==> src/rtl/sar_seq_pkg.sv <==
// Shared types and widths for the SAR ADC scan sequencer.
// Holds the scan FSM state encoding and the internal counter widths.
package sar_seq_pkg;

   localparam int PERIOD_W     = 16;
   localparam int SETTLE_CNT_W = 8;
   localparam int TMO_CNT_W    = 16;

   typedef enum logic [2:0] {
      S_IDLE        = 3'd0,
      S_PICK        = 3'd1,
      S_SETTLE      = 3'd2,
      S_CONVERT     = 3'd3,
      S_RELEASE     = 3'd4,
      S_WAIT_PERIOD = 3'd5
   } seq_state_t;

endpackage

==> src/rtl/sar_scan_sequencer_if.sv <==
// Bus between the scan sequencer and its environment: scan control, the
// conversion FSM handshake and the tagged result stream.
interface sar_scan_sequencer_if #(
   parameter int NUM_CH = 4,
   parameter int CH_W   = 2,
   parameter int DATA_W = 10
);
   import sar_seq_pkg::*;

   // Handshakes: run_conversion is a level request held until a 1-cycle
   // adc_done (adc_data valid in that cycle) or a timeout; result_valid and
   // scan_done are 1-cycle pulses with no backpressure from the consumer.
   logic                enable;
   logic                start;
   logic                continuous;
   logic [NUM_CH-1:0]   ch_mask;
   logic [PERIOD_W-1:0] period;
   logic                adc_done;
   logic [DATA_W-1:0]   adc_data;

   logic                run_conversion;
   logic [CH_W-1:0]     mux_sel;
   logic                result_valid;
   logic [CH_W-1:0]     result_ch;
   logic [DATA_W-1:0]   result_data;
   logic                scan_done;
   logic                busy;
   logic                timeout_err;

   modport master (
      input  enable, start, continuous, ch_mask, period, adc_done, adc_data,
      output run_conversion, mux_sel, result_valid, result_ch, result_data,
             scan_done, busy, timeout_err
   );

   modport slave (
      output enable, start, continuous, ch_mask, period, adc_done, adc_data,
      input  run_conversion, mux_sel, result_valid, result_ch, result_data,
             scan_done, busy, timeout_err
   );

endinterface

==> src/rtl/sar_next_channel.sv <==
// Finds the lowest set mask bit strictly above last_ch, or the lowest set bit
// at all when first is high (start of a scan pass).
module sar_next_channel #(
   parameter int NUM_CH = 4,
   parameter int CH_W   = 2
) (
   input  logic [NUM_CH-1:0] mask,
   input  logic [CH_W-1:0]   last_ch,
   input  logic              first,
   output logic              found,
   output logic [CH_W-1:0]   ch
);

   // Walk downward so the last hit written is the lowest qualifying index.
   always_comb begin
      found = 1'b0;
      ch    = '0;
      for (int i = NUM_CH - 1; i >= 0; i--) begin
         if (mask[i] && (first || (i > int'(last_ch)))) begin
            found = 1'b1;
            ch    = CH_W'(i);
         end
      end
   end

endmodule

==> src/rtl/sar_scan_sequencer.sv <==
// Multi-channel scan controller for the SAR conversion FSM: walks a latched
// channel mask, settles the mux, runs one conversion per channel, posts results.
module sar_scan_sequencer
   import sar_seq_pkg::*;
#(
   parameter int NUM_CH         = 4,
   parameter int CH_W           = 2,
   parameter int DATA_W         = 10,
   parameter int SETTLE_CYCLES  = 4,
   parameter int TIMEOUT_CYCLES = 64
) (
   input  logic                  clk,
   input  logic                  rst,
   sar_scan_sequencer_if.master  bus,
   output seq_state_t            dbg_state
);

   seq_state_t            state_q, state_d;
   logic [NUM_CH-1:0]     mask_q, mask_d;
   logic [CH_W-1:0]       last_ch_q, last_ch_d;
   logic                  first_q, first_d;
   logic [SETTLE_CNT_W-1:0] settle_cnt_q, settle_cnt_d;
   logic [TMO_CNT_W-1:0]  tmo_cnt_q, tmo_cnt_d;
   logic [PERIOD_W-1:0]   period_cnt_q, period_cnt_d;

   logic                  run_q, run_d;
   logic [CH_W-1:0]       mux_sel_q, mux_sel_d;
   logic                  result_valid_q, result_valid_d;
   logic [CH_W-1:0]       result_ch_q, result_ch_d;
   logic [DATA_W-1:0]     result_data_q, result_data_d;
   logic                  scan_done_q, scan_done_d;
   logic                  busy_q, busy_d;
   logic                  timeout_q, timeout_d;

   logic                  nxt_found;
   logic [CH_W-1:0]       nxt_ch;

   localparam logic [SETTLE_CNT_W-1:0] SETTLE_LAST = SETTLE_CNT_W'(SETTLE_CYCLES - 1);
   localparam logic [TMO_CNT_W-1:0]    TMO_LAST    = TMO_CNT_W'(TIMEOUT_CYCLES - 1);

   sar_next_channel #(
      .NUM_CH (NUM_CH),
      .CH_W   (CH_W)
   ) u_next_channel (
      .mask    (mask_q),
      .last_ch (last_ch_q),
      .first   (first_q),
      .found   (nxt_found),
      .ch      (nxt_ch)
   );

   always_ff @(posedge clk) begin
      if (rst) begin
         state_q        <= S_IDLE;
         mask_q         <= '0;
         last_ch_q      <= '0;
         first_q        <= 1'b0;
         settle_cnt_q   <= '0;
         tmo_cnt_q      <= '0;
         period_cnt_q   <= '0;
         run_q          <= 1'b0;
         mux_sel_q      <= '0;
         result_valid_q <= 1'b0;
         result_ch_q    <= '0;
         result_data_q  <= '0;
         scan_done_q    <= 1'b0;
         busy_q         <= 1'b0;
         timeout_q      <= 1'b0;
      end else begin
         state_q        <= state_d;
         mask_q         <= mask_d;
         last_ch_q      <= last_ch_d;
         first_q        <= first_d;
         settle_cnt_q   <= settle_cnt_d;
         tmo_cnt_q      <= tmo_cnt_d;
         period_cnt_q   <= period_cnt_d;
         run_q          <= run_d;
         mux_sel_q      <= mux_sel_d;
         result_valid_q <= result_valid_d;
         result_ch_q    <= result_ch_d;
         result_data_q  <= result_data_d;
         scan_done_q    <= scan_done_d;
         busy_q         <= busy_d;
         timeout_q      <= timeout_d;
      end
   end

   always_comb begin
      state_d        = state_q;
      mask_d         = mask_q;
      last_ch_d      = last_ch_q;
      first_d        = first_q;
      settle_cnt_d   = settle_cnt_q;
      tmo_cnt_d      = tmo_cnt_q;
      period_cnt_d   = period_cnt_q;
      run_d          = run_q;
      mux_sel_d      = mux_sel_q;
      result_valid_d = 1'b0;
      result_ch_d    = result_ch_q;
      result_data_d  = result_data_q;
      scan_done_d    = 1'b0;
      timeout_d      = timeout_q;

      // Start-to-start period timer; a scan start loads 1 so that the first
      // cycle of the next scan lands exactly 'period' cycles after this one.
      if ((state_q != S_IDLE) && (period_cnt_q != '1)) begin
         period_cnt_d = period_cnt_q + PERIOD_W'(1);
      end

      if (!bus.enable) begin
         state_d = S_IDLE;
         run_d   = 1'b0;
      end else begin
         unique case (state_q)
            S_IDLE: begin
               // busy_q still high here only during the scan_done cycle
               if (bus.start && !busy_q) begin
                  mask_d       = bus.ch_mask;
                  timeout_d    = 1'b0;
                  period_cnt_d = PERIOD_W'(1);
                  first_d      = 1'b1;
                  state_d      = S_PICK;
               end
            end
            S_PICK: begin
               if (nxt_found) begin
                  mux_sel_d    = nxt_ch;
                  last_ch_d    = nxt_ch;
                  first_d      = 1'b0;
                  settle_cnt_d = '0;
                  state_d      = S_SETTLE;
               end else begin
                  scan_done_d = 1'b1;
                  state_d     = bus.continuous ? S_WAIT_PERIOD : S_IDLE;
               end
            end
            S_SETTLE: begin
               if (settle_cnt_q == SETTLE_LAST) begin
                  run_d     = 1'b1;
                  tmo_cnt_d = '0;
                  state_d   = S_CONVERT;
               end else begin
                  settle_cnt_d = settle_cnt_q + SETTLE_CNT_W'(1);
               end
            end
            S_CONVERT: begin
               if (bus.adc_done) begin
                  result_valid_d = 1'b1;
                  result_ch_d    = mux_sel_q;
                  result_data_d  = bus.adc_data;
                  run_d          = 1'b0;
                  state_d        = S_RELEASE;
               end else if (tmo_cnt_q == TMO_LAST) begin
                  timeout_d = 1'b1;
                  run_d     = 1'b0;
                  state_d   = S_RELEASE;
               end else begin
                  tmo_cnt_d = tmo_cnt_q + TMO_CNT_W'(1);
               end
            end
            S_RELEASE: begin
               state_d = S_PICK;
            end
            S_WAIT_PERIOD: begin
               if (period_cnt_q >= bus.period) begin
                  mask_d       = bus.ch_mask;
                  period_cnt_d = PERIOD_W'(1);
                  first_d      = 1'b1;
                  state_d      = S_PICK;
               end
            end
            default: begin
               state_d = S_IDLE;
               run_d   = 1'b0;
            end
         endcase
      end

      // Stay busy through the scan_done pulse so a start cannot overlap it.
      busy_d = (state_d != S_IDLE) || scan_done_d;
   end

   assign bus.run_conversion = run_q;
   assign bus.mux_sel        = mux_sel_q;
   assign bus.result_valid   = result_valid_q;
   assign bus.result_ch      = result_ch_q;
   assign bus.result_data    = result_data_q;
   assign bus.scan_done      = scan_done_q;
   assign bus.busy           = busy_q;
   assign bus.timeout_err    = timeout_q;
   assign dbg_state          = state_q;

endmodule
==> src/flat_wrapper.sv <==
// flat-port wrapper written by rule: the top's interface ports become plain ports
module sar_scan_sequencer_flat import sar_seq_pkg::*;
#(
   parameter int NUM_CH         = 4,
   parameter int CH_W           = 2,
   parameter int DATA_W         = 10,
   parameter int SETTLE_CYCLES  = 4,
   parameter int TIMEOUT_CYCLES = 64
)
  (clk, rst, dbg_state, bus_enable, bus_start, bus_continuous, bus_ch_mask, bus_period, bus_adc_done, bus_adc_data, bus_run_conversion, bus_mux_sel, bus_result_valid, bus_result_ch, bus_result_data, bus_scan_done, bus_busy, bus_timeout_err);
  sar_scan_sequencer_if #(.NUM_CH(NUM_CH), .CH_W(CH_W), .DATA_W(DATA_W)) bus_i ();
  input  logic clk;
  input  logic rst;
  output seq_state_t dbg_state;
  input wire logic [$bits(bus_i.enable)-1:0] bus_enable;
  input wire logic [$bits(bus_i.start)-1:0] bus_start;
  input wire logic [$bits(bus_i.continuous)-1:0] bus_continuous;
  input wire logic [$bits(bus_i.ch_mask)-1:0] bus_ch_mask;
  input wire logic [$bits(bus_i.period)-1:0] bus_period;
  input wire logic [$bits(bus_i.adc_done)-1:0] bus_adc_done;
  input wire logic [$bits(bus_i.adc_data)-1:0] bus_adc_data;
  output wire logic [$bits(bus_i.run_conversion)-1:0] bus_run_conversion;
  output wire logic [$bits(bus_i.mux_sel)-1:0] bus_mux_sel;
  output wire logic [$bits(bus_i.result_valid)-1:0] bus_result_valid;
  output wire logic [$bits(bus_i.result_ch)-1:0] bus_result_ch;
  output wire logic [$bits(bus_i.result_data)-1:0] bus_result_data;
  output wire logic [$bits(bus_i.scan_done)-1:0] bus_scan_done;
  output wire logic [$bits(bus_i.busy)-1:0] bus_busy;
  output wire logic [$bits(bus_i.timeout_err)-1:0] bus_timeout_err;
  assign bus_i.enable = bus_enable;
  assign bus_i.start = bus_start;
  assign bus_i.continuous = bus_continuous;
  assign bus_i.ch_mask = bus_ch_mask;
  assign bus_i.period = bus_period;
  assign bus_i.adc_done = bus_adc_done;
  assign bus_i.adc_data = bus_adc_data;
  assign bus_run_conversion = bus_i.run_conversion;
  assign bus_mux_sel = bus_i.mux_sel;
  assign bus_result_valid = bus_i.result_valid;
  assign bus_result_ch = bus_i.result_ch;
  assign bus_result_data = bus_i.result_data;
  assign bus_scan_done = bus_i.scan_done;
  assign bus_busy = bus_i.busy;
  assign bus_timeout_err = bus_i.timeout_err;
  sar_scan_sequencer #(.NUM_CH(NUM_CH), .CH_W(CH_W), .DATA_W(DATA_W), .SETTLE_CYCLES(SETTLE_CYCLES), .TIMEOUT_CYCLES(TIMEOUT_CYCLES)) u_core (.clk(clk), .rst(rst), .bus(bus_i), .dbg_state(dbg_state));
endmodule
==> config.mk <==
export PLATFORM = ihp-sg13g2
export DESIGN_NAME = sar_scan_sequencer_flat
export DESIGN_NICKNAME = d
export VERILOG_FILES = /design/src/rtl/sar_seq_pkg.sv /design/src/rtl/sar_scan_sequencer_if.sv /design/src/rtl/sar_next_channel.sv /design/src/rtl/sar_scan_sequencer.sv /design/src/flat_wrapper.sv
export SDC_FILE = /design/constraint.sdc
export NUM_CORES = 1
export LEC_CHECK = 0
export BUFFER_PORTS_ARGS = -buffer_cell sg13g2_buf_2
export CAP_MARGIN = 5
export CORE_ASPECT_RATIO = 0.9
export CORE_MARGIN = 20
export CORE_UTILIZATION = 55
export DETAILED_ROUTE_END_ITERATION = 12
export PLACE_DENSITY = 0.78
export SLEW_MARGIN = 20
export SYNTH_ARGS = -nofsm -noshare
export SYNTH_HDL_FRONTEND = slang
export SYNTH_SLANG_ARGS = --single-unit
==> constraint.sdc <==
create_clock -name clk -period 2.6 [get_ports clk]
set_input_delay 0 -clock clk [delete_from_list [all_inputs] [get_ports clk]]
set_output_delay 0 -clock clk [all_outputs]
set_load 0.03 [all_outputs]
==> run metrics, run 1 <==
status complete, but fails checks; failing checks fanout limit; worst-margin pin slew 0.385 ns; WL Metal4 150 um; Metal2 wire length about 6900 um; global-route wire length before repair slightly above 20,000 um; Simple-Gate Fraction of Synth Area between 20% and 30%; total leakage power ~0.26 uW; Final Hold Viols 0; vias in the first global route 3,384; Setup Buffers After CTS 0; Startpoint Class flip-flop; CP Capture Type flip-flop; mapped cell area 6900 um2; post-CTS sizing 0; number of port buffers 57; Core ar. 12,000 um2; XOR/XNOR Fraction of Synth Area 8.20%; I/O pins 58; top post-synthesis cells by area dfrbpq_1 48%, nand2_1 6.4%, nor2_1 4.8%; IR drop worst, VDD 4790 uV; DP Cell Count ~560; worst-case clock buffer depth 2; Slew Limit Fails 0; Yosys cell types 34; CP Class flip-flop to flip-flop; fillers 565; critical path required time between 2 and 3 ns; Area Overhead vs Synth 23.7%; WHS a little over 0.04 ns; syn_area_per_cell 15.5 um2; HPWL Detailed 9470 um; fin nets 634; n_diodes 0; die area 23,100 um2; Clock Tree Root buf_4; via count 3,274; drt total wl 12,400 um; share of the synthesized area in the top cell type 47.5%; num rows 27; Die H 146 um; Max Cap Viol 0; dominant cell type by area after synthesis dfrbpq_1; gp weighted congestion between 0.5 and 0.6; Fmax 552 MHz; largest net degree at the start of global routing 17; multiplexer share of the synthesized area 1.05%; Max Used Layer Metal4; cells after synthesis 446; crit path time final 1.81 ns; Final setup viols 0; Final ANT Viol Nets 0; most frequent cells after synthesis 67 x dfrbpq_1, 61 x nand2_1, 46 x nor2_1; tap cell count 0; initial cell density of the core 57.5%; Min-Delay Path Class input pin to flip-flop; initial antenna violation count 0; Final Skew 0.00180 ns; Metal3 WL 5360 um; final core occ 71.1%; number of DRC markers in iteration 0 182; Worst Path Max Fanout 8; vias per inst 5.38; First-pass DRT Iterations 4; setup_tns 0 ns; fraction of layout cells with a size suffix above 1 13.3%; unrepaired setup endpoints after global routing false; TritonCTS clock tree built; largest family of logic cells by synthesized area simple AND/OR/NAND/NOR gates; Wirelength per Cell 20.4 um; CTS Sinks 67; Synth Warn # 1; CP Data Arrival Time between 2 and 2.5 ns; total grt overflow 0; pwr/cell area around 270 nW/um2; Slew headroom 84.6%; Yosys reg bits 67; Final Cycle Share 69.7%; FF-to-FF setup slack 0.79 ns; most common cell in the netlist dfrbpq_1; Non-Filler Instances 609; DRC errors left 0; complex-gate fraction of the synthesized area 10.3%; Die W between 150 and 200 um; htree depth 4; overall routing resource usage 7.64%; Clock Pin Slew Worst Setup and Hold Paths 0.03 ns; post-synthesis sequential area ratio 47.5%; CTS buffer count 17; worst skew pair latency around 0.33 ns; max-fanout violation count 1; # hold bufs at CTS 18; Top FF cell, synth dfrbpq_1
registers in the layout, indices dropped and copies added, names as in the netlist, 2 cells and up:
signal,count
u_core.settle_cnt_q,8
u_core.last_ch_q,2
u_core.bus.result_ch,2
u_core.period_cnt_q,16
u_core.dbg_state,3
u_core.bus.result_data,10
u_core.tmo_cnt_q,16
u_core.mask_q,4
cells by family (layout without fill, tap and decap cells):
kind of cell | count (synthesis) | in the layout
flip-flops | 67 | 67
AO/OA/AOI/OAI | 70 | 70
AND/OR/NAND/NOR | 222 | 222
buffers and inverters | 43 | 140
XOR/XNOR | 39 | 39
other | 1 | 67
multiplexers | 4 | 4
layer usage:
metal   global-route usage [%]  vias to the layer above
Metal1                       -                     1796
Metal2                    19.2                     1447
Metal3                    12.0                       31
Metal4                       0                        0
Metal5                       0                        -
worst paths after layout:
check	to	cells after the start	startpoint
hold / removal	u_core.dbg_state[2]	5	bus_adc_done
hold reg to reg	u_core.tmo_cnt_q[5]	2	u_core.tmo_cnt_q[5]
setup / recovery	u_core.period_cnt_q[8]	9	u_core.period_cnt_q[15]
setup reg to reg	u_core.period_cnt_q[8]	9	u_core.period_cnt_q[15]
layout make-up:
type / instances / area [um2] / share of cell area [%]
timing repair buffer: 90 / 920 / 10.8
inverter: 20 / 109 / 1.28
clock inverter: 13 / 70.8 / 0.829
sequential: 67 / 3280 / 38.4
clock buffer: 17 / 392 / 4.59
multi-input combinational: 335 / 3280 / 38.4
tie: 67 / 486 / 5.70
power breakdown:
part / switching (uW) / internal, uW
combinational: 62.9 / 56.1
sequential: 7.07 / 1410
clock: 292 / 478
stage by stage:
stage          worst slack [ns]  power [uW]  instance area, um2
2_1_floorplan              1.22        1500                7380
3_3_place_gp              0.869        1520                7780
3_5_place_dp              0.796        1530                7780
4_1_cts                   0.792        2320                8540
5_1_grt                   0.570        2380                8540
6_report                  0.789        2300                8540
layout by cell type (no fill, tap or decap), types with 2 or more instances in the layout:
cell	n
a21o_1	6
xnor2_1	19
nand3_1	12
buf_1	15
and4_1	3
nand2b_1	11
a221oi_1	7
mux2_1	4
and3_1	6
nor2b_1	21
nor3_1	24
tiehi	67
buf_8	16
buf_2	57
a21oi_1	32
nor4_1	6
or2_1	6
nand4_1	7
nor2b_2	2
o21ai_1	17
dlygate4sd3_1	18
inv_1	33
or3_1	2
dfrbpq_1	67
nor2_1	46
nor2_2	2
xor2_1	20
nand2_1	61
and2_1	10
a22oi_1	7
critical path: stages, from the launching register on:
cell	delay, ns
dfrbpq_1	0.21
xor2_1	0.11
nor4_1	0.20
nand4_1	0.15
or3_1	0.17
a21o_1	0.12
a21oi_1	0.24
buf_1	0.22
buf_1	0.18
nor3_1	0.08
(Power assumes the default switching activity.)
==> inputs of run 2 (changes only) <==
--- a/config.mk
+++ b/config.mk
@@ -5,13 +5,14 @@
 export SDC_FILE = /design/constraint.sdc
 export NUM_CORES = 1
 export LEC_CHECK = 0
+export ABC_AREA = 1
 export BUFFER_PORTS_ARGS = -buffer_cell sg13g2_buf_2
 export CAP_MARGIN = 5
 export CORE_ASPECT_RATIO = 0.9
 export CORE_MARGIN = 20
 export CORE_UTILIZATION = 55
 export DETAILED_ROUTE_END_ITERATION = 12
-export PLACE_DENSITY = 0.78
+export PLACE_DENSITY = 0.79
 export SLEW_MARGIN = 20
 export SYNTH_ARGS = -nofsm -noshare
 export SYNTH_HDL_FRONTEND = slang
==> constraint.sdc (replaced) <==
create_clock -name clk -period 1.7 [get_ports clk]
set_input_delay 0 -clock clk [delete_from_list [all_inputs] [get_ports clk]]
set_output_delay 0 -clock clk [all_outputs]
set_load 0.03 [all_outputs]
==> run 2 against run 1 <==
Effect of this change: the flow still finishes with violations (fanout limit); utilization rose by 3.8 points; clock skew increased by 0.0021 ns; combinational power up 94%; first-iteration DRC count shrank 1.6%; flip-flop and latch count unchanged; sequential power rose by 55%; critical path depth grew 5; critical path type unchanged; highest routed layer unchanged.
==> run metrics, run 2 <==
Die W 155 um (-1.8%); CP delay by family, top simple AND/OR/NAND/NOR gates; Metal2 wire length 6570 um (-4.8%); worst-case clock buffer depth 2 (unchanged); Final setup viols 0 (unchanged); CTS buffer count 17 (unchanged); slowest CP cell dfrbpq_1; total leakage power 0.221 uW (-16%); Yosys reg bits 67 (unchanged); CP Data Arrival Time 1.76 ns (-0.26 ns); worst hold path endpoint u_core.bus.result_valid; post-synthesis sequential area ratio 49.9% (+2.3 points); die area 22,300 um2 (-3.4%); Metal3 WL 4950 um (-7.6%); crit path time final 1.55 ns (-0.261 ns); vias in the first global route 3,293 (-2.7%); fin nets 667 (+5.2%); Max Cap Viol 0 (unchanged); tap cell count 0 (unchanged); Top FF cell, synth dfrbpq_1; FF/Latch Area 3280 um2 (unchanged); n_diodes 0 (unchanged); CP Capture Type flip-flop; TritonCTS clock tree built; WP buf/inv 2 (unchanged); WL Metal4 354 um (+140%); Synth Warn # 1 (unchanged); total grt overflow 0 (unchanged); Startpoint Class flip-flop; drt total wl 11,900 um (-4.3%); top post-synthesis cells by area dfrbpq_1 50%, inv_1 6.0%, nor2_1 6.0%; Wirelength per Cell 18.5 um (-9.2%); WHS 0.0483 ns (+0.00782 ns); Final Skew 0.00387 ns (+0.00207 ns); highest-count cells in the layout ignoring fill and taps 85 x inv_1, 67 x dfrbpq_1, 67 x tiehi, 59 x buf_2, 53 x nor2_1; pwr/cell area 424 nW/um2 (+57%); Worst Path Max Fanout 5 (-3); via count 3,320 (+1.4%); setup_tns 0 ns (unchanged); initial antenna violation count 0 (unchanged); mapped cell area 6580 um2 (-4.7%); dominant cell type by area after synthesis dfrbpq_1; Final Hold Viols 0 (unchanged); fillers 537 (-5.0%); area of the multi-input gates 2840 um2 (-13%); Worst Hold Depth 5 (unchanged); Area Overhead vs Synth 28.3%; critical path required time 1.91 ns (-0.90 ns); FF-to-FF setup slack 0.15 ns (-0.64 ns); HPWL Detailed 9310 um (-1.7%); crit-path cells inv_2 -> nand2_1 -> nand3_1 -> o21ai_1 -> nor3_2 -> inv_1 -> nand2_2 -> nor2_1 -> nand2_1 -> nor2b_2 -> nand2_1 -> nor2b_2 -> a21oi_1 -> nor2_1; Clock Pin Slew Worst Setup and Hold Paths 0.03 ns (about the same); worst skew pair latency 0.33 ns (about the same); global-route wire length before repair 19,000 um (-5.8%); cells after synthesis 460 (+3.1%); Yosys cell types 29 (-15%); gp weighted congestion 0.510 (-0.99%); CTS Sinks 67 (unchanged); I/O pins 58 (unchanged); Clock Tree Root buf_4; CP Class flip-flop to flip-flop; commonest non-fill, non-tap cell in the layout inv_1; Die H 144 um (-1.7%); hold wc startpoint bus_adc_done; syn_area_per_cell 14.3 um2 (-7.6%); num rows 26 (-3.7%); Fmax 645 MHz (+17%); Min-Delay Path Class input pin to flip-flop; Final Cycle Share 91.2% (+22 points); most frequent cells after synthesis 72 x inv_1, 67 x dfrbpq_1, 54 x nor2_1; worst reg-to-reg path cell count 14 (+5); Reg2Reg Launch Point u_core.first_q; Max Used Layer Metal4; most common cell in the netlist inv_1; Slew headroom 91.4% (+6.8 points); most used cell, CP nand2_1; DRC errors left 0 (unchanged); reg2reg end u_core.settle_cnt_q[7]; First-pass DRT Iterations 4 (unchanged); worst-margin pin slew 0.215 ns (-0.170 ns); IR drop worst, VDD 4530 uV (-5.5%); vias per inst 5.17 (-3.8%); overall routing resource usage 7.52% (-0.13 points); status complete, but fails checks; number of DRC markers in iteration 0 179 (-1.6%); Final ANT Viol Nets 0 (unchanged); initial cell density of the core 58.4% (+0.86 points); largest net degree at the start of global routing 17 (unchanged); htree depth 4 (unchanged); Slew Limit Fails 0 (unchanged); share of the synthesized area in the top cell type 49.9% (+2.3 points); number of port buffers 57 (unchanged); slowest stage delay, CP 0.18 ns (-0.06 ns); fraction of layout cells with a size suffix above 1 18.1% (+4.8 points); max-fanout violation count 1 (unchanged); Core ar. 11,300 um2 (-6.1%); failing checks fanout limit
run 2: cell families after synthesis:
kind of cell / after synthesis / synth area share, %
and+or+nand+nor: 225 / 29.8
buffers and inverters: 83 / 7.50
xor gates and xnor gates: 10 / 2.21
DFF: 67 / 49.9
other: 1 / 0.110
AOI/OAI and AO/OA: 74 / 10.5
run 2: final cells by class:
type                    instances  area share, %
clock buffers                  17           4.64
clock inverters                13          0.838
inverters                      76           5.03
multi-input cells             309           33.6
flip-flops and latches         67           38.9
tie cells                      67           5.76
repair buffers                 93           11.3
run 2: power breakdown:
part           total [uW]  internal [uW]  switching (uW)
Combinational         231            103             128
Sequential           2180           2160            12.7
Clock                1170            731             444
Total                3580           3000             584
run 2: routing by layer:
metal	vias up	global-route usage, %
Metal1	1825	-
Metal2	1426	20.1
Metal3	69	11.2
Metal4	0	0
Metal5	-	0
run 2: repair_timing:
| action | CTS | global route |
|---|---|---|
| hold buffers | 17 | 0 |
| endpoints found under the hold margin | 24 | 0 |
| setup buffers | 0 | 5 |
| endpoints found under the setup margin | 0 | 25 |
| gates resized for setup | 0 | 9 |
run 2: per-stage QoR:
stage / setup slack, ns / instance area, um2 / utilization [%] / total power, uW / instances
floorplan: 0.216 / 7060 / - / 2330 / 526
global placement: 0.131 / 7630 / 67.7 / 2390 / 590
detailed placement: 0.0584 / 7630 / 67.7 / 2400 / 590
CTS: 0.0410 / 8370 / 74.2 / 3600 / 637
global route: -0.00891 / 8450 / 74.9 / 3700 / 642
finish: 0.149 / 8450 / 74.9 / 3580 / 642
run 2: worst max path at each step:
stage / from / endpoint / depth (start not counted)
CTS: u_core.last_ch_q[1] / u_core.settle_cnt_q[5] / 12
global route: u_core.tmo_cnt_q[0] / u_core.tmo_cnt_q[13] / 13
finish: u_core.first_q / u_core.settle_cnt_q[7] / 14
floorplan: u_core.dbg_state[1] / u_core.period_cnt_q[14] / 10
detailed placement: u_core.last_ch_q[1] / u_core.settle_cnt_q[5] / 12
global placement: u_core.last_ch_q[1] / u_core.settle_cnt_q[5] / 12
run 2: worst min-delay path, cell delays in order:
cell	delay (ns)
buf_2	0.07
nand2_1	0.04
inv_1	0.04
nand2_1	0.14
nor2_1	0.06
